`config.mk`:
```
export PLATFORM = asap7
export DESIGN_NAME = mips_run_ctrl_flat
export DESIGN_NICKNAME = d
export VERILOG_FILES = /design/src/rtl/mips_dbg_pkg.sv /design/src/rtl/mips_run_ctrl_if.sv /design/src/rtl/mips_run_ctrl.sv /design/src/flat_wrapper.sv
export SDC_FILE = /design/constraint.sdc
export NUM_CORES = 1
export LEC_CHECK = 0
export ABC_CLOCK_PERIOD_IN_PS = 700
export BUFFER_PORTS_ARGS = -buffer_cell BUFx4_ASAP7_75t_R
export CORE_MARGIN = 1
export CORE_UTILIZATION = 30
export CORNER = TC
export CTS_CLUSTER_DIAMETER = 10
export DETAILED_ROUTE_END_ITERATION = 10
export MAX_ROUTING_LAYER = M5
export SETUP_SLACK_MARGIN = 2.0
export SYNTH_ARGS = -nofsm -noshare
export SYNTH_HDL_FRONTEND = slang
export SYNTH_SLANG_ARGS = --single-unit
```
`constraint.sdc`:
```
# times in ps, capacitances in fF
create_clock -name clk_i -period 700 [get_ports clk_i]
set_clock_uncertainty 20 [all_clocks]
set_input_delay 140 -clock clk_i [delete_from_list [all_inputs] [get_ports clk_i]]
set_output_delay 140 -clock clk_i [all_outputs]
set_load 0.5 [all_outputs]
```
`src/rtl/mips_dbg_pkg.sv`:
```
`default_nettype none
// ============================================================================
//  Module      : mips_dbg_pkg
//  Description : Shared definitions for the MIPS run/step/debug sequencer:
//                host command opcodes, sequencer state encoding and the
//                number of general purpose registers streamed by DUMP.
//  Revision    : 1.0  initial release
// ============================================================================
package mips_dbg_pkg;

    // Host command opcodes; 5..7 are illegal.
    localparam logic [2:0] OP_RUN   = 3'd0;
    localparam logic [2:0] OP_STEP  = 3'd1;
    localparam logic [2:0] OP_HALT  = 3'd2;
    localparam logic [2:0] OP_CLEAR = 3'd3;
    localparam logic [2:0] OP_DUMP  = 3'd4;

    localparam int NREGS = 32;

    typedef enum logic [2:0] {
        ST_IDLE  = 3'd0,
        ST_RUN   = 3'd1,
        ST_STEP  = 3'd2,
        ST_CLEAR = 3'd3,
        ST_DUMP  = 3'd4
    } state_t;

endpackage
`default_nettype wire

```
`src/rtl/mips_run_ctrl_if.sv`:
```
`default_nettype none
// ============================================================================
//  Module      : mips_run_ctrl_if
//  Description : Bundle of host-command, core-control and GPR-dump signals
//                around the run controller.
//                  slave  : the run controller itself
//                  master : host / core / dump-sink side
//                Breakpoint signals exist only when MIPS_BREAKPOINT_EN is
//                defined.
//  Revision    : 1.0  initial release
// ============================================================================
interface mips_run_ctrl_if #(
    parameter int CNT_W = 16,
    parameter int CYC_W = 32
) ();
    // host command channel
    logic             cmd_valid_i;
    logic             cmd_ready_o;
    logic [2:0]       cmd_op_i;
    logic [CNT_W-1:0] cmd_count_i;
    logic             cmd_err_o;
    // core control
    logic [31:0]      pc_i;
    logic             pc_run_en_o;
    logic             pc_clr_o;
    logic [4:0]       ra_debug_o;
    logic [31:0]      ra_debug_data_i;
    // GPR dump stream
    logic             dump_valid_o;
    logic             dump_ready_i;
    logic [4:0]       dump_idx_o;
    logic [31:0]      dump_data_o;
    // status
    logic             halted_o;
    logic [CYC_W-1:0] cycles_o;
`ifdef MIPS_BREAKPOINT_EN
    logic [31:0]      bp_addr_i;
    logic             bp_en_i;
    logic             bp_hit_o;
`endif

    modport slave (
        input  cmd_valid_i, cmd_op_i, cmd_count_i, pc_i, ra_debug_data_i, dump_ready_i,
`ifdef MIPS_BREAKPOINT_EN
        input  bp_addr_i, bp_en_i,
        output bp_hit_o,
`endif
        output cmd_ready_o, cmd_err_o, pc_run_en_o, pc_clr_o, ra_debug_o,
               dump_valid_o, dump_idx_o, dump_data_o, halted_o, cycles_o
    );

    modport master (
        output cmd_valid_i, cmd_op_i, cmd_count_i, pc_i, ra_debug_data_i, dump_ready_i,
`ifdef MIPS_BREAKPOINT_EN
        output bp_addr_i, bp_en_i,
        input  bp_hit_o,
`endif
        input  cmd_ready_o, cmd_err_o, pc_run_en_o, pc_clr_o, ra_debug_o,
               dump_valid_o, dump_idx_o, dump_data_o, halted_o, cycles_o
    );
endinterface
`default_nettype wire

```
`src/rtl/mips_run_ctrl.sv`:
```
`default_nettype none
// ============================================================================
//  Module      : mips_run_ctrl
//  Description : Run/step/debug sequencer for the single-cycle MIPS core.
//                Executes host commands RUN, STEP n, HALT, CLEAR and DUMP,
//                drives the core's run-enable / pc-clear, and streams all 32
//                GPRs out through the core's debug read port.
//  Ports       : clk_i  - core clock
//                rst_i  - asynchronous reset, active-high
//                bus    - mips_run_ctrl_if.slave (command, core, dump, status)
//  Config      : MIPS_BREAKPOINT_EN - adds PC breakpoint (bp_addr_i, bp_en_i,
//                bp_hit_o); undefined, RUN stops only on HALT.
//  Revision    : 1.0  initial release
// ============================================================================
module mips_run_ctrl
    import mips_dbg_pkg::*;
#(
    parameter int CNT_W = 16,
    parameter int CYC_W = 32
) (
    input  wire logic       clk_i,
    input  wire logic       rst_i,
    mips_run_ctrl_if.slave  bus
);

    state_t           r_state,    w_state_nxt;
    logic [CNT_W-1:0] r_step_cnt, w_step_nxt;
    logic [4:0]       r_idx,      w_idx_nxt;
    logic [CYC_W-1:0] r_cycles;
    logic             r_cmd_err,  w_cmd_err_nxt;

    logic w_ready;
    logic w_accept;
    logic w_run_en;
    logic w_clr;
    logic w_dump_valid;

`ifdef MIPS_BREAKPOINT_EN
    logic r_bp_hit, w_bp_hit_nxt;
    logic r_first,  w_first_nxt;   // first execute cycle after RUN/STEP acceptance
    logic w_bp_match;
`endif

    assign w_ready  = (r_state == ST_IDLE) || (r_state == ST_RUN);
    assign w_accept = bus.cmd_valid_i && w_ready;

`ifdef MIPS_BREAKPOINT_EN
    // Match is masked on the first cycle so a resume from the breakpoint
    // address executes that instruction instead of stopping again.
    assign w_bp_match = bus.bp_en_i && (bus.pc_i == bus.bp_addr_i) && !r_first &&
                        ((r_state == ST_RUN) || (r_state == ST_STEP));
`endif

    // ------------------------------------------------------------------
    // next-state and outputs
    // ------------------------------------------------------------------
    always_comb begin
        w_state_nxt   = r_state;
        w_step_nxt    = r_step_cnt;
        w_idx_nxt     = r_idx;
        w_cmd_err_nxt = 1'b0;
        w_run_en      = 1'b0;
        w_clr         = 1'b0;
        w_dump_valid  = 1'b0;

        case (r_state)
            ST_IDLE: begin
                if (w_accept) begin
                    case (bus.cmd_op_i)
                        OP_RUN:   w_state_nxt = ST_RUN;
                        OP_STEP: begin
                            w_state_nxt = ST_STEP;
                            w_step_nxt  = (bus.cmd_count_i == '0) ? CNT_W'(1) : bus.cmd_count_i;
                        end
                        OP_HALT:  w_state_nxt = ST_IDLE;
                        OP_CLEAR: w_state_nxt = ST_CLEAR;
                        OP_DUMP: begin
                            w_state_nxt = ST_DUMP;
                            w_idx_nxt   = 5'd0;
                        end
                        default:  w_cmd_err_nxt = 1'b1;
                    endcase
                end
            end
            ST_RUN: begin
                // the HALT acceptance cycle still executes
                w_run_en = 1'b1;
                if (w_accept) begin
                    if (bus.cmd_op_i == OP_HALT) begin
                        w_state_nxt = ST_IDLE;
                    end else begin
                        w_cmd_err_nxt = 1'b1;
                    end
                end
            end
            ST_STEP: begin
                // step count is always >= 1 while in STEP
                w_run_en   = 1'b1;
                w_step_nxt = r_step_cnt - CNT_W'(1);
                if (r_step_cnt == CNT_W'(1)) begin
                    w_state_nxt = ST_IDLE;
                end
            end
            ST_CLEAR: begin
                w_clr       = 1'b1;
                w_state_nxt = ST_IDLE;
            end
            ST_DUMP: begin
                w_dump_valid = 1'b1;
                if (bus.dump_ready_i) begin
                    w_idx_nxt = r_idx + 5'd1;
                    if (r_idx == 5'(NREGS - 1)) begin
                        w_state_nxt = ST_IDLE;
                    end
                end
            end
            default: w_state_nxt = ST_IDLE;
        endcase

`ifdef MIPS_BREAKPOINT_EN
        w_first_nxt  = w_accept && (r_state == ST_IDLE) &&
                       ((bus.cmd_op_i == OP_RUN) || (bus.cmd_op_i == OP_STEP));
        w_bp_hit_nxt = w_accept ? 1'b0 : r_bp_hit;
        if (w_bp_match) begin
            // instruction at the breakpoint is not executed; a simultaneous
            // HALT still ends in IDLE with the flag set
            w_run_en     = 1'b0;
            w_state_nxt  = ST_IDLE;
            w_bp_hit_nxt = 1'b1;
        end
`endif
    end

    // ------------------------------------------------------------------
    // state register
    // ------------------------------------------------------------------
    always_ff @(posedge clk_i or posedge rst_i) begin
        if (rst_i) begin
            r_state    <= ST_IDLE;
            r_step_cnt <= '0;
            r_idx      <= 5'd0;
            r_cycles   <= '0;
            r_cmd_err  <= 1'b0;
        end else begin
            r_state    <= w_state_nxt;
            r_step_cnt <= w_step_nxt;
            r_idx      <= w_idx_nxt;
            r_cmd_err  <= w_cmd_err_nxt;
            // clear and run-enable are mutually exclusive by state
            if (w_clr) begin
                r_cycles <= '0;
            end else if (w_run_en) begin
                r_cycles <= r_cycles + CYC_W'(1);
            end
        end
    end

`ifdef MIPS_BREAKPOINT_EN
    always_ff @(posedge clk_i or posedge rst_i) begin
        if (rst_i) begin
            r_bp_hit <= 1'b0;
            r_first  <= 1'b0;
        end else begin
            r_bp_hit <= w_bp_hit_nxt;
            r_first  <= w_first_nxt;
        end
    end
    assign bus.bp_hit_o = r_bp_hit;
`endif

    assign bus.cmd_ready_o  = w_ready;
    assign bus.cmd_err_o    = r_cmd_err;
    assign bus.pc_run_en_o  = w_run_en;
    assign bus.pc_clr_o     = w_clr;
    assign bus.ra_debug_o   = r_idx;
    assign bus.dump_valid_o = w_dump_valid;
    assign bus.dump_idx_o   = r_idx;
    assign bus.dump_data_o  = bus.ra_debug_data_i;
    assign bus.halted_o     = (r_state == ST_IDLE);
    assign bus.cycles_o     = r_cycles;

endmodule
`default_nettype wire

```
`src/flat_wrapper.sv`:
```
// flat-port wrapper written by rule: the top's interface ports become plain ports
module mips_run_ctrl_flat import mips_dbg_pkg::*;
#(
    parameter int CNT_W = 16,
    parameter int CYC_W = 32
)
  (clk_i, rst_i, bus_cmd_valid_i, bus_cmd_op_i, bus_cmd_count_i, bus_pc_i, bus_ra_debug_data_i, bus_dump_ready_i, bus_cmd_ready_o, bus_cmd_err_o, bus_pc_run_en_o, bus_pc_clr_o, bus_ra_debug_o, bus_dump_valid_o, bus_dump_idx_o, bus_dump_data_o, bus_halted_o, bus_cycles_o);
  mips_run_ctrl_if #(.CNT_W(CNT_W), .CYC_W(CYC_W)) bus_i ();
  input  wire logic clk_i;
  input  wire logic rst_i;
  input wire logic [$bits(bus_i.cmd_valid_i)-1:0] bus_cmd_valid_i;
  input wire logic [$bits(bus_i.cmd_op_i)-1:0] bus_cmd_op_i;
  input wire logic [$bits(bus_i.cmd_count_i)-1:0] bus_cmd_count_i;
  input wire logic [$bits(bus_i.pc_i)-1:0] bus_pc_i;
  input wire logic [$bits(bus_i.ra_debug_data_i)-1:0] bus_ra_debug_data_i;
  input wire logic [$bits(bus_i.dump_ready_i)-1:0] bus_dump_ready_i;
  output wire logic [$bits(bus_i.cmd_ready_o)-1:0] bus_cmd_ready_o;
  output wire logic [$bits(bus_i.cmd_err_o)-1:0] bus_cmd_err_o;
  output wire logic [$bits(bus_i.pc_run_en_o)-1:0] bus_pc_run_en_o;
  output wire logic [$bits(bus_i.pc_clr_o)-1:0] bus_pc_clr_o;
  output wire logic [$bits(bus_i.ra_debug_o)-1:0] bus_ra_debug_o;
  output wire logic [$bits(bus_i.dump_valid_o)-1:0] bus_dump_valid_o;
  output wire logic [$bits(bus_i.dump_idx_o)-1:0] bus_dump_idx_o;
  output wire logic [$bits(bus_i.dump_data_o)-1:0] bus_dump_data_o;
  output wire logic [$bits(bus_i.halted_o)-1:0] bus_halted_o;
  output wire logic [$bits(bus_i.cycles_o)-1:0] bus_cycles_o;
  assign bus_i.cmd_valid_i = bus_cmd_valid_i;
  assign bus_i.cmd_op_i = bus_cmd_op_i;
  assign bus_i.cmd_count_i = bus_cmd_count_i;
  assign bus_i.pc_i = bus_pc_i;
  assign bus_i.ra_debug_data_i = bus_ra_debug_data_i;
  assign bus_i.dump_ready_i = bus_dump_ready_i;
  assign bus_cmd_ready_o = bus_i.cmd_ready_o;
  assign bus_cmd_err_o = bus_i.cmd_err_o;
  assign bus_pc_run_en_o = bus_i.pc_run_en_o;
  assign bus_pc_clr_o = bus_i.pc_clr_o;
  assign bus_ra_debug_o = bus_i.ra_debug_o;
  assign bus_dump_valid_o = bus_i.dump_valid_o;
  assign bus_dump_idx_o = bus_i.dump_idx_o;
  assign bus_dump_data_o = bus_i.dump_data_o;
  assign bus_halted_o = bus_i.halted_o;
  assign bus_cycles_o = bus_i.cycles_o;
  mips_run_ctrl #(.CNT_W(CNT_W), .CYC_W(CYC_W)) u_core (.clk_i(clk_i), .rst_i(rst_i), .bus(bus_i));
endmodule
```
==> results of run 1 <==
==> registers in the layout (all words and copies together), names as in the netlist <==
signal / flops
u_core.bus.dump_idx_o: 5
u_core.r_step_cnt: 16
u_core.bus.cmd_err_o: 1
u_core.r_state: 3
u_core.bus.cycles_o: 32
==> final timing paths <==
path	start	to	slack [ps]	depth (start not counted)
setup / recovery	u_core.r_state[2]	bus_pc_clr_o	163	4
hold / removal	u_core.r_step_cnt[12]	u_core.r_step_cnt[12]	37	1
setup reg to reg	u_core.r_state[2]	u_core.r_step_cnt[6]	291	4
hold reg to reg	u_core.r_step_cnt[12]	u_core.r_step_cnt[12]	37	1
max in group asynchronous	rst_i	u_core.bus.cycles_o[21]	502	3
min in group asynchronous	rst_i	u_core.r_step_cnt[14]	113	3
==> cell usage after synthesis (3+ instances only) <==
cell type,number,area share [%]
AOI21x1,13,2.8
XNOR2x2,8,2.4
AO32x1,5,1.1
OR4x1,15,2.9
DFFASRHQNx1,57,40
OR2x2,6,0.98
OAI21x1,19,4.1
OR4x2,3,0.65
AND4x1,11,2.1
NAND2x1,10,1.6
BUFx3,3,0.49
XNOR2x1,7,2.3
BUFx2,51,6.9
AND2x2,23,3.8
AO22x1,6,1.5
AND3x1,24,3.9
OAI22x1,7,1.9
INVx1,54,4.4
OA21x2,10,1.9
OR5x1,10,2.2
AO21x1,22,3.6
AOI22x1,3,0.82
NOR2x1,6,0.98
OR3x1,23,3.8
==> routing by layer <==
layer  wire length, um  vias to the layer above
M1                   -                     1475
M3                 513                      197
M4                 116                       91
M5                  40                        0
M7                   0                        -
M2                 441                     2150
M6                   0                        0
==> cells by family after synthesis <==
group                      count (synthesis)
buffers and inverters                    108
other                                      1
adders and majority gates                  1
DFF                                       57
xor gates and xnor gates                  15
AOI/OAI and AO/OA                         89
and+or+nand+nor                          136
==> power by group <==
group          internal [mW]  total [mW]  switching [mW]
Combinational         0.0925       0.183          0.0909
Sequential             0.108       0.141          0.0338
Clock                 0.0440      0.0819          0.0379
==> worst max-delay path, cell delays in order (launching register included) <==
cell and delay, ps:
DFFASRHQNx1 92, INVx1 55, OR3x1 73, INVx1 51, BUFx4 39
==> cell type report <==
type	instances	area share (%)
clock buffers	13	2.50
clock inverters	3	0.364
inverters	54	3.71
multi-input cells	241	39.9
flip-flops and latches	57	33.7
well taps	98	4.46
tie cells	57	3.89
repair buffers	72	11.4
==> summary.md, run 1 <==
| Metric | Value |
|---|---|
| Total clock buffers created by CTS | `9` |
| Die Ht | `15.4 um` |
| Antenna Nets Post-Route | `0` |
| Commonest non-fill, non-tap cells in the layout | `BUFx4, DFFASRHQNx1, TIEHIx1` |
| GPL Wtd Cong | `0.586` |
| Worst-path clk slew | `20 ps` |
| Fin crit period | `537 ps` |
| Area of the mapped netlist | `53.6 sq um` |
| Number of global-route vias before repair | `3639` |
| Total power | `0.407 mW` |
| Largest net degree at the start of global routing | `58` |
| Final WL | `1110 um` |
| Hold_ws | `37.0 ps` |
| Ant. Diodes | `0` |
| Clock root cell | `BUFx4` |
| Main combinational cell family by area after synthesis | `simple AND/OR/NAND/NOR gates` |
| H-tree depth | `3` |
| Fin area | `64.1 sq um` |
| Final hold vios | `0` |
| Asr flop ratio synth | `100%` |
| Most common cell after layout, fill and taps aside | `BUFx4` |
| CTS tree | `done` |
| Placed cells | `579` |
| Die area | `236 sq um` |
| Drt drc | `0` |
| Initial Util | `30.4%` |
| Max cap viols | `0` |
| HPWL after DPL | `823 um` |
| CP arrival | `377 ps` |
| Multi-input logic area | `25.6 sq um` |
| Fraction of the mapped netlist area in compound gates | `19.0%` |
| DR WL/cell | `1.87 um` |
| RSZ-0062 raised after global routing | `no` |
| Global-route wire length before repair | `1780 um` |
| GR Layer Usage M4 | `2.74%` |
| Crit end category | `output port` |
| Yosys warns | `1` |
| DR vias | `3913` |
| PwrDens | `6340 mW/mm^2` |
| Period utilization | `76.7%` |
| Core area | `176 sq um` |
| GRT Resource Usage Total | `7.78%` |
| Required time of the critical path | `540 ps` |
| CTS Sinks | `57` |
| Worst slack, placed | `232 ps` |
| Leak Pwr | `50.5 nW` |
| Pins Over Slew Limit | `0` |
| Layout cell share with drive strength beyond 1 | `29.8%` |
| DR pass1 iterations | `3` |
| Max frequency | `1.86 GHz` |
| Flops & latches, synth | `57` |
| Startpoint Class | `flip-flop` |
| Setup TNS | `0 ps` |
| CTS max path bufs | `2` |
| Cell variety after synth | `34` |
| Grt ovf | `0` |
| Skew-Pair Late Insertion Delay | `63 ps` |
| Tightest Pin Transition | `249 ps` |
| Final core utilization | `36.3%` |
| GRT busiest layer | `M2` |
| Primary FF master, synth | `DFFASRHQNx1` |
| # rows | `49` |
| M3 global-route usage | `11.1%` |
| Type of the most critical hold path | `flip-flop to flip-flop` |
| Register area | `21.6 sq um` |
| Simple-gate share of the synthesized area | `23.9%` |
| Die width | `15.4 um` |
| IO Port Bufs | `70` |
| Hold_buf cts | `0` |
| XOR/XNOR Fraction of Synth Area | `4.68%` |
| # fillers | `869` |
| GR M2 Demand/Resource | `13.6%` |
| Dpl cell area | `62.3 sq um` |
| CP Class | `flip-flop to output port` |
| Post-CTS sizing | `0` |
| VDD IR max | `1.49 mV` |
| Slew margin rel. | `22.3%` |
| Register area share after synthesis | `40.3%` |
| Mapped Cells | `407` |
| Layout Nets | `579` |
| Mapped Avg Cell Area | `0.132 sq um` |
| Initial DRC Count | `156` |
| Drt via density | `6.58` |
| Status | `complete, no violations` |
| Post-synthesis adder-cell area fraction | `0.245%` |
| Worst Path Max Fanout | `15` |
| Setup repair bufs after CTS | `0` |
| Final Worst Setup Slack | `163 ps` |
| Fin cells | `595` |
| Ports | `167` |
| # setup viols final | `0` |
| Area delta synth->final | `19.6%` |
(Power assumes the default switching activity.)
==> inputs of run 2 (changes only) <==
--- a/config.mk
+++ b/config.mk
@@ -5,7 +5,8 @@
 export SDC_FILE = /design/constraint.sdc
 export NUM_CORES = 1
 export LEC_CHECK = 0
-export ABC_CLOCK_PERIOD_IN_PS = 700
+export ABC_AREA = 1
+export ABC_CLOCK_PERIOD_IN_PS = 468
 export BUFFER_PORTS_ARGS = -buffer_cell BUFx4_ASAP7_75t_R
 export CORE_MARGIN = 1
 export CORE_UTILIZATION = 30
==> constraint.sdc (replaced) <==
# times in ps, capacitances in fF
create_clock -name clk_i -period 468 [get_ports clk_i]
set_clock_uncertainty 20 [all_clocks]
set_input_delay 93.6 -clock clk_i [delete_from_list [all_inputs] [get_ports clk_i]]
set_output_delay 93.6 -clock clk_i [all_outputs]
set_load 0.5 [all_outputs]
==> run 2 against run 1 <==
Effect of this change:
- setup slack worse by 120 ps
- clock power is 47% higher
- hold slack worse by 17 ps
- area after synthesis is 24% higher
- sequential cell count stayed put
- non-clock buffer count is 2 higher
- sequential power is 46% higher
==> summary.md, run 2 <==
| Metric | Value |
|---|---|
| Die Ht | `16.9 um (+9.9%)` |
| Initial Util | `30.7% (+0.35 points)` |
| Area delta synth->final | `16.0%` |
| Required time of the critical path | `354 ps (-186 ps)` |
| Placed cells | `740 (+28%)` |
| Initial DRC Count | `39 (-75%)` |
| Layout cell share with drive strength beyond 1 | `24.2% (-5.6 points)` |
| Setup repair bufs after CTS | `0 (unchanged)` |
| Cells along the critical path | `INVx3, AND3x1, BUFx3, NOR2x1, BUFx4` |
| Total clock buffers created by CTS | `9 (unchanged)` |
| Ports | `167 (unchanged)` |
| Count leader, synth | `NOR2x1` |
| Layout Nets | `730 (+26%)` |
| Drt drc | `0 (unchanged)` |
| Total power | `0.640 mW (+57%)` |
| Register area share after synthesis | `32.5% (-7.8 points)` |
| Max FFs per register | `32 (unchanged)` |
| Final Worst Setup Slack | `44.0 ps (-119 ps)` |
| Type of the most critical hold path | `input port to asynchronous set/reset pin` |
| Worst-path clk slew | `20 ps (about the same)` |
| Drt via density | `6.06 (-7.8%)` |
| Ant. Diodes | `0 (unchanged)` |
| Max frequency | `2.36 GHz` |
| Worst R2R Start | `u_core.r_state[2]` |
| Dpl cell area | `75.3 sq um (+21%)` |
| Worst r2r dst | `u_core.r_step_cnt[15]` |
| Core area | `217 sq um (+23%)` |
| Slew margin rel. | `50.0% (+28 points)` |
| DR pass1 iterations | `3 (unchanged)` |
| CTS tree | `done` |
| CP arrival | `310 ps (-66 ps)` |
| Asr flop ratio synth | `100% (unchanged)` |
| Yosys warns | `1 (unchanged)` |
| CP max stage cell | `DFFASRHQNx1` |
| Area of the mapped netlist | `66.5 sq um (+24%)` |
| Post-CTS sizing | `0 (unchanged)` |
| Skew-Pair Late Insertion Delay | `63 ps (about the same)` |
| Crit-path max cell delay | `89 ps (-3 ps)` |
| CP Class | `flip-flop to output port` |
| PwrDens | `8300 mW/mm^2 (+31%)` |
| Pins Over Slew Limit | `0 (unchanged)` |
| Cell variety after synth | `35 (+2.9%)` |
| DR vias | `4582 (+17%)` |
| Most common cell after layout, fill and taps aside | `NOR2x1` |
| Fin area | `77.1 sq um (+20%)` |
| DR WL/cell | `1.76 um (-5.9%)` |
| Worst slack, placed | `89.5 ps (-143 ps)` |
| Number of global-route vias before repair | `4391 (+21%)` |
| RSZ-0062 raised after global routing | `no` |
| Setup crit end | `bus_pc_run_en_o` |
| Leak Pwr | `58.1 nW (+15%)` |
| Crit end category | `output port` |
| Status | `complete, no violations` |
| Reg2reg setup slack | `87 ps (-205 ps)` |
| Final hold vios | `0 (unchanged)` |
| # rows | `54 (+10%)` |
| H-tree depth | `3 (unchanged)` |
| Primary FF master, synth | `DFFASRHQNx1` |
| Grt ovf | `0 (unchanged)` |
| Max cap viols | `0 (unchanged)` |
| Final core utilization | `35.6% (-0.69 points)` |
| Antenna Nets Post-Route | `0 (unchanged)` |
| IO Port Bufs | `70 (unchanged)` |
| Worst r2r path cells | `6 (+2)` |
| M3 routed WL | `664 um (+29%)` |
| Setup TNS | `0 ps (unchanged)` |
| M2 WL | `529 um (+20%)` |
| Dominant cell type by area after synthesis | `DFFASRHQNx1` |
| VDD IR max | `1.97 mV (+32%)` |
| GPL Wtd Cong | `0.599 (+2.2%)` |
| # setup viols final | `0 (unchanged)` |
| Tightest Pin Transition | `160 ps (-88.5 ps)` |
| Ranking of synthesized cells by area | `DFFASRHQNx1, NOR2x1, NAND2x1` |
| Mapped Avg Cell Area | `0.121 sq um (-8.3%)` |
| CTS max path bufs | `2 (unchanged)` |
| Commonest non-fill, non-tap cells in the layout | `NOR2x1, BUFx4, INVx1` |
| Largest net degree at the start of global routing | `50 (-14%)` |
| Fin cells | `756 (+27%)` |
| Die width | `16.9 um (+9.9%)` |
| Fin crit period | `424 ps` |
| Die area | `285 sq um (+21%)` |
| Mapped Cells | `551 (+35%)` |
| Flops & latches, synth | `57 (unchanged)` |
| Source of the critical timing path | `u_core.r_state[0]` |
| HPWL after DPL | `1070 um (+30%)` |
| Final WL | `1330 um (+20%)` |
| Synth top area share | `32.5% (-7.8 points)` |
| GRT Resource Usage Total | `7.66% (-0.11 points)` |
| Clock root cell | `BUFx4` |
| Worst Path Max Fanout | `5 (-10)` |
| Startpoint Class | `flip-flop` |
| Period utilization | `90.6%` |
| CTS Sinks | `57 (unchanged)` |
| Global-route wire length before repair | `2160 um (+21%)` |
| Hold_buf cts | `0 (unchanged)` |
| Hold_ws | `19.8 ps (-17.2 ps)` |
| M4 wire length | `95 um (-18%)` |
| Top cells by count, synth | `NOR2x1, INVx1, NAND2x1, DFFASRHQNx1, BUFx2` |
## run 2: cell count changes in the layout (fill, tap and decap cells not counted), moves of 7 or more
| cell | previous run | this run |
|---|---|---|
| NAND2x1 | 10 | 63 |
| AO21x1 | 22 | 29 |
| OAI21x1 | 19 | 32 |
| NAND3x1 | 0 | 12 |
| OR4x1 | 15 | 5 |
| NOR3x1 | 0 | 12 |
| NOR2x1 | 6 | 81 |
| OR3x1 | 23 | 10 |
| INVx1 | 53 | 74 |
| XNOR2x1 | 7 | 0 |
| XNOR2x2 | 8 | 0 |
| OR5x1 | 10 | 1 |
## run 2: how the worst min path moves through the flow
stage,from,to,slack (ps),cells after the start
finish,rst_i,u_core.r_step_cnt[14],20,2
global route,rst_i,u_core.r_step_cnt[14],16,2
CTS,rst_i,u_core.r_step_cnt[14],17,2
detailed placement,u_core.bus.dump_idx_o[2],u_core.bus.dump_idx_o[2],36,1
global placement,u_core.bus.dump_idx_o[2],u_core.bus.dump_idx_o[2],37,1
floorplan,u_core.bus.dump_idx_o[2],u_core.bus.dump_idx_o[2],35,1
## run 2: kinds of logic (layout without fill, tap and decap cells)
family	Yosys count	in the layout	share of synthesized area (%)
xor+xnor	4	4	0.964
simple gates	260	260	38.1
compound gates	101	101	16.6
other cells	1	57	0.0658
buf+inv	128	169	11.8
flops	57	57	32.5
## run 2: layout make-up
| cell class | instances | area, sq um |
|---|---|---|
| timing repair buffer | 74 | 7.49 |
| clock inverter | 1 | 0.0729 |
| fill | 1111 | 139 |
| multi-input combinational | 365 | 37.0 |
| clock buffer | 15 | 1.72 |
| inverter | 79 | 3.57 |
| tap | 108 | 3.15 |
| sequential | 57 | 21.6 |
| tie | 57 | 2.49 |
## run 2: worst max-delay path, delay by kind of cell, from the launching register on
| kind | cells | cell delay [ps] |
|---|---|---|
| simple gates | 2 | 62 |
| buf+inv | 3 | 94 |
| flops | 1 | 89 |
## run 2: report_power, final
part | leakage, nW | total (mW) | internal (mW) | switching (mW)
logic | 47.1 | 0.315 | 0.142 | 0.173
registers | 8.81 | 0.206 | 0.159 | 0.0470
clock network | 2.21 | 0.120 | 0.0663 | 0.0535
## run 2: routing by layer
layer | GRT usage, % | part of all wire [%] | vias up
M1 | - | - | 1852
M2 | 13.1 | 40 | 2457
M3 | 12.0 | 50 | 173
M4 | 2.18 | 7.1 | 100
M5 | 1.41 | 3.0 | 0
M6 | - | 0 | 0
M7 | - | 0 | -
==> inputs of run 3 (changes only) <==
--- a/config.mk
+++ b/config.mk
@@ -11,6 +11,7 @@
 export CORE_MARGIN = 1
 export CORE_UTILIZATION = 30
 export CORNER = TC
+export CTS_BUF_LIST = BUFx2_ASAP7_75t_R BUFx4_ASAP7_75t_R BUFx8_ASAP7_75t_R
 export CTS_CLUSTER_DIAMETER = 10
 export DETAILED_ROUTE_END_ITERATION = 10
 export MAX_ROUTING_LAYER = M5
==> run 3 against run 2 <==
Effect of this change:
- power decreased by 2.6%
- critical path type unchanged
- die area unchanged
- non-clock buffer count unchanged
- sequential cell count unchanged
- sequential share of layout area increased by 0.11 points
==> summary.md, run 3 (synthesis results as in run 2) <==
| Metric | Value |
|---|---|
| Status | `complete, no violations` |
| Fin crit period | `424 ps (+0.0623 ps)` |
| Share of power burned in combinational logic | `50.5% (+1.3 points)` |
| Layout Nets | `730 (unchanged)` |
| Die area | `285 sq um (unchanged)` |
| GRT Resource Usage Total | `7.68% (+0.013 points)` |
| Final Worst Setup Slack | `43.9 ps (-0.0623 ps)` |
| Commonest non-fill, non-tap cells in the layout | `NOR2x1, BUFx4, INVx1` |
| Number of global-route vias before repair | `4393 (+0.046%)` |
| VDD IR max | `1.96 mV (-0.58%)` |
| Slew margin rel. | `51.2% (+1.3 points)` |
| CP max stage cell | `DFFASRHQNx1` |
| RSZ-0062 raised after global routing | `no` |
| Worst-path clk slew | `20 ps (about the same)` |
| Part of the power in the clock network | `16.5% (-2.2 points)` |
| Grt ovf | `0 (unchanged)` |
| DR pass1 iterations | `3 (unchanged)` |
| GPL Wtd Cong | `0.599 (unchanged)` |
| Hold_ws | `19.7 ps (-0.0485 ps)` |
| Worst Path Max Fanout | `5 (unchanged)` |
| Drt via density | `6.10 (+0.61%)` |
| Drt drc | `0 (unchanged)` |
| Most common cell after layout, fill and taps aside | `NOR2x1` |
| Global-route wire length before repair | `2160 um (+0.14%)` |
| Post-CTS sizing | `0 (unchanged)` |
| Final hold vios | `0 (unchanged)` |
| DR WL/cell | `1.76 um (unchanged)` |
| Required time of the critical path | `354 ps (about the same)` |
| Die width | `16.9 um (unchanged)` |
| Pins Over Slew Limit | `0 (unchanged)` |
| Worst slack, placed | `89.5 ps (unchanged)` |
| CP Class | `flip-flop to output port` |
| IO Port Bufs | `70 (unchanged)` |
| Sequential Power Share | `33.0% (+0.9 points)` |
| Type of the most critical hold path | `input port to asynchronous set/reset pin` |
| Max cap viols | `0 (unchanged)` |
| Hold_buf cts | `0 (unchanged)` |
| H-tree depth | `3 (unchanged)` |
| Setup repair bufs after CTS | `0 (unchanged)` |
| Setup TNS | `0 ps (unchanged)` |
| Sw frac | `43.8% (+1.1 points)` |
| Layout cell share with drive strength beyond 1 | `24.2% (unchanged)` |
| PwrDens | `8110 mW/mm^2 (-2.3%)` |
| Cells along the critical path | `INVx3, AND3x1, BUFx3, NOR2x1, BUFx4` |
| Ports | `167 (unchanged)` |
| Startpoint Class | `flip-flop` |
| Skew-Pair Late Insertion Delay | `63 ps (about the same)` |
| Fin area | `76.9 sq um (-0.38%)` |
| CTS tree | `done` |
| Final WL | `1330 um (unchanged)` |
| Leak Pwr | `57.6 nW (-0.88%)` |
| Crit-path max cell delay | `89 ps (about the same)` |
| Core area | `217 sq um (unchanged)` |
| CTS Sinks | `57 (unchanged)` |
| Period utilization | `90.6% (about the same)` |
| Max FFs per register | `32 (unchanged)` |
| Sw Pwr | `0.273 mW (about the same)` |
| Worst r2r path cells | `6 (unchanged)` |
| # setup viols final | `0 (unchanged)` |
| Ant. Diodes | `0 (unchanged)` |
| CP arrival | `310 ps (about the same)` |
| Area delta synth->final | `15.5%` |
| Antenna Nets Post-Route | `0 (unchanged)` |
| Max frequency | `2.36 GHz (about the same)` |
| Die Ht | `16.9 um (unchanged)` |
| Clock root cell | `BUFx4` |
| Dpl cell area | `75.3 sq um (unchanged)` |
| Crit end category | `output port` |
| # fillers | `1114 (+0.27%)` |
| HPWL after DPL | `1070 um (unchanged)` |
| Tightest Pin Transition | `156 ps (-4.08 ps)` |
| DR vias | `4610 (+0.61%)` |
| Total clock buffers created by CTS | `9 (unchanged)` |
| # rows | `54 (unchanged)` |
| Cell-internal power | `0.350 mW (-4.6%)` |
| Largest net degree at the start of global routing | `50 (unchanged)` |
| Initial DRC Count | `44 (+13%)` |
| Final core utilization | `35.5% (-0.13 points)` |
| CTS max path bufs | `2 (unchanged)` |
| Initial Util | `30.7% (unchanged)` |
run 3: final timing paths:
path                       slack, ps                      from                        to
setup / recovery                  44         u_core.r_state[0]           bus_pc_run_en_o
hold / removal                    20                     rst_i     u_core.r_step_cnt[14]
setup reg to reg                  86         u_core.r_state[2]     u_core.r_step_cnt[15]
hold reg to reg                   37  u_core.bus.dump_idx_o[2]  u_core.bus.dump_idx_o[2]
max in group asynchronous        301                     rst_i   u_core.bus.cycles_o[20]
min in group clk_i                37  u_core.bus.dump_idx_o[2]  u_core.bus.dump_idx_o[2]
run 3: power groups by stage:
stage / clock network (mW) / logic (mW) / registers, mW
3_3_place_gp: 0 / 0.316 / 0.209
5_1_grt: 0.111 / 0.334 / 0.209
2_1_floorplan: 0 / 0.278 / 0.199
3_5_place_dp: 0 / 0.317 / 0.210
4_1_cts: 0.106 / 0.318 / 0.206
6_report: 0.103 / 0.315 / 0.206
run 3: routing by layer:
| layer | track usage (%) | wire length, um |
|---|---|---|
| M2 | 13.1 | 528 |
| M3 | 12.0 | 663 |
| M4 | 2.18 | 96 |
| M5 | 1.46 | 41 |
| M6 | - | 0 |
| M7 | - | 0 |
run 3: worst max-delay path: cells and delay by family, from the launching register on:
family                 cells  cell delay [ps]
DFF                        1               89
and+or+nand+nor            2               63
buffers and inverters      3               94
run 3: layout make-up:
| class | instances | area [sq um] | area share, % |
|---|---|---|---|
| sequential | 57 | 21.6 | 28.1 |
| multi-input combinational | 365 | 37.0 | 48.2 |
| tap | 108 | 3.15 | 4.10 |
| timing repair buffer | 74 | 7.49 | 9.75 |
| clock buffer | 13 | 1.31 | 1.71 |
| clock inverter | 3 | 0.190 | 0.247 |
| inverter | 79 | 3.57 | 4.65 |
| tie | 57 | 2.49 | 3.24 |
run 3: metrics by stage:
step	std cells	total power, mW
final	756	0.623
after floorplan	607	0.477
after CTS	756	0.631
after global placement	740	0.526
after detailed placement	740	0.527
after global routing	756	0.654
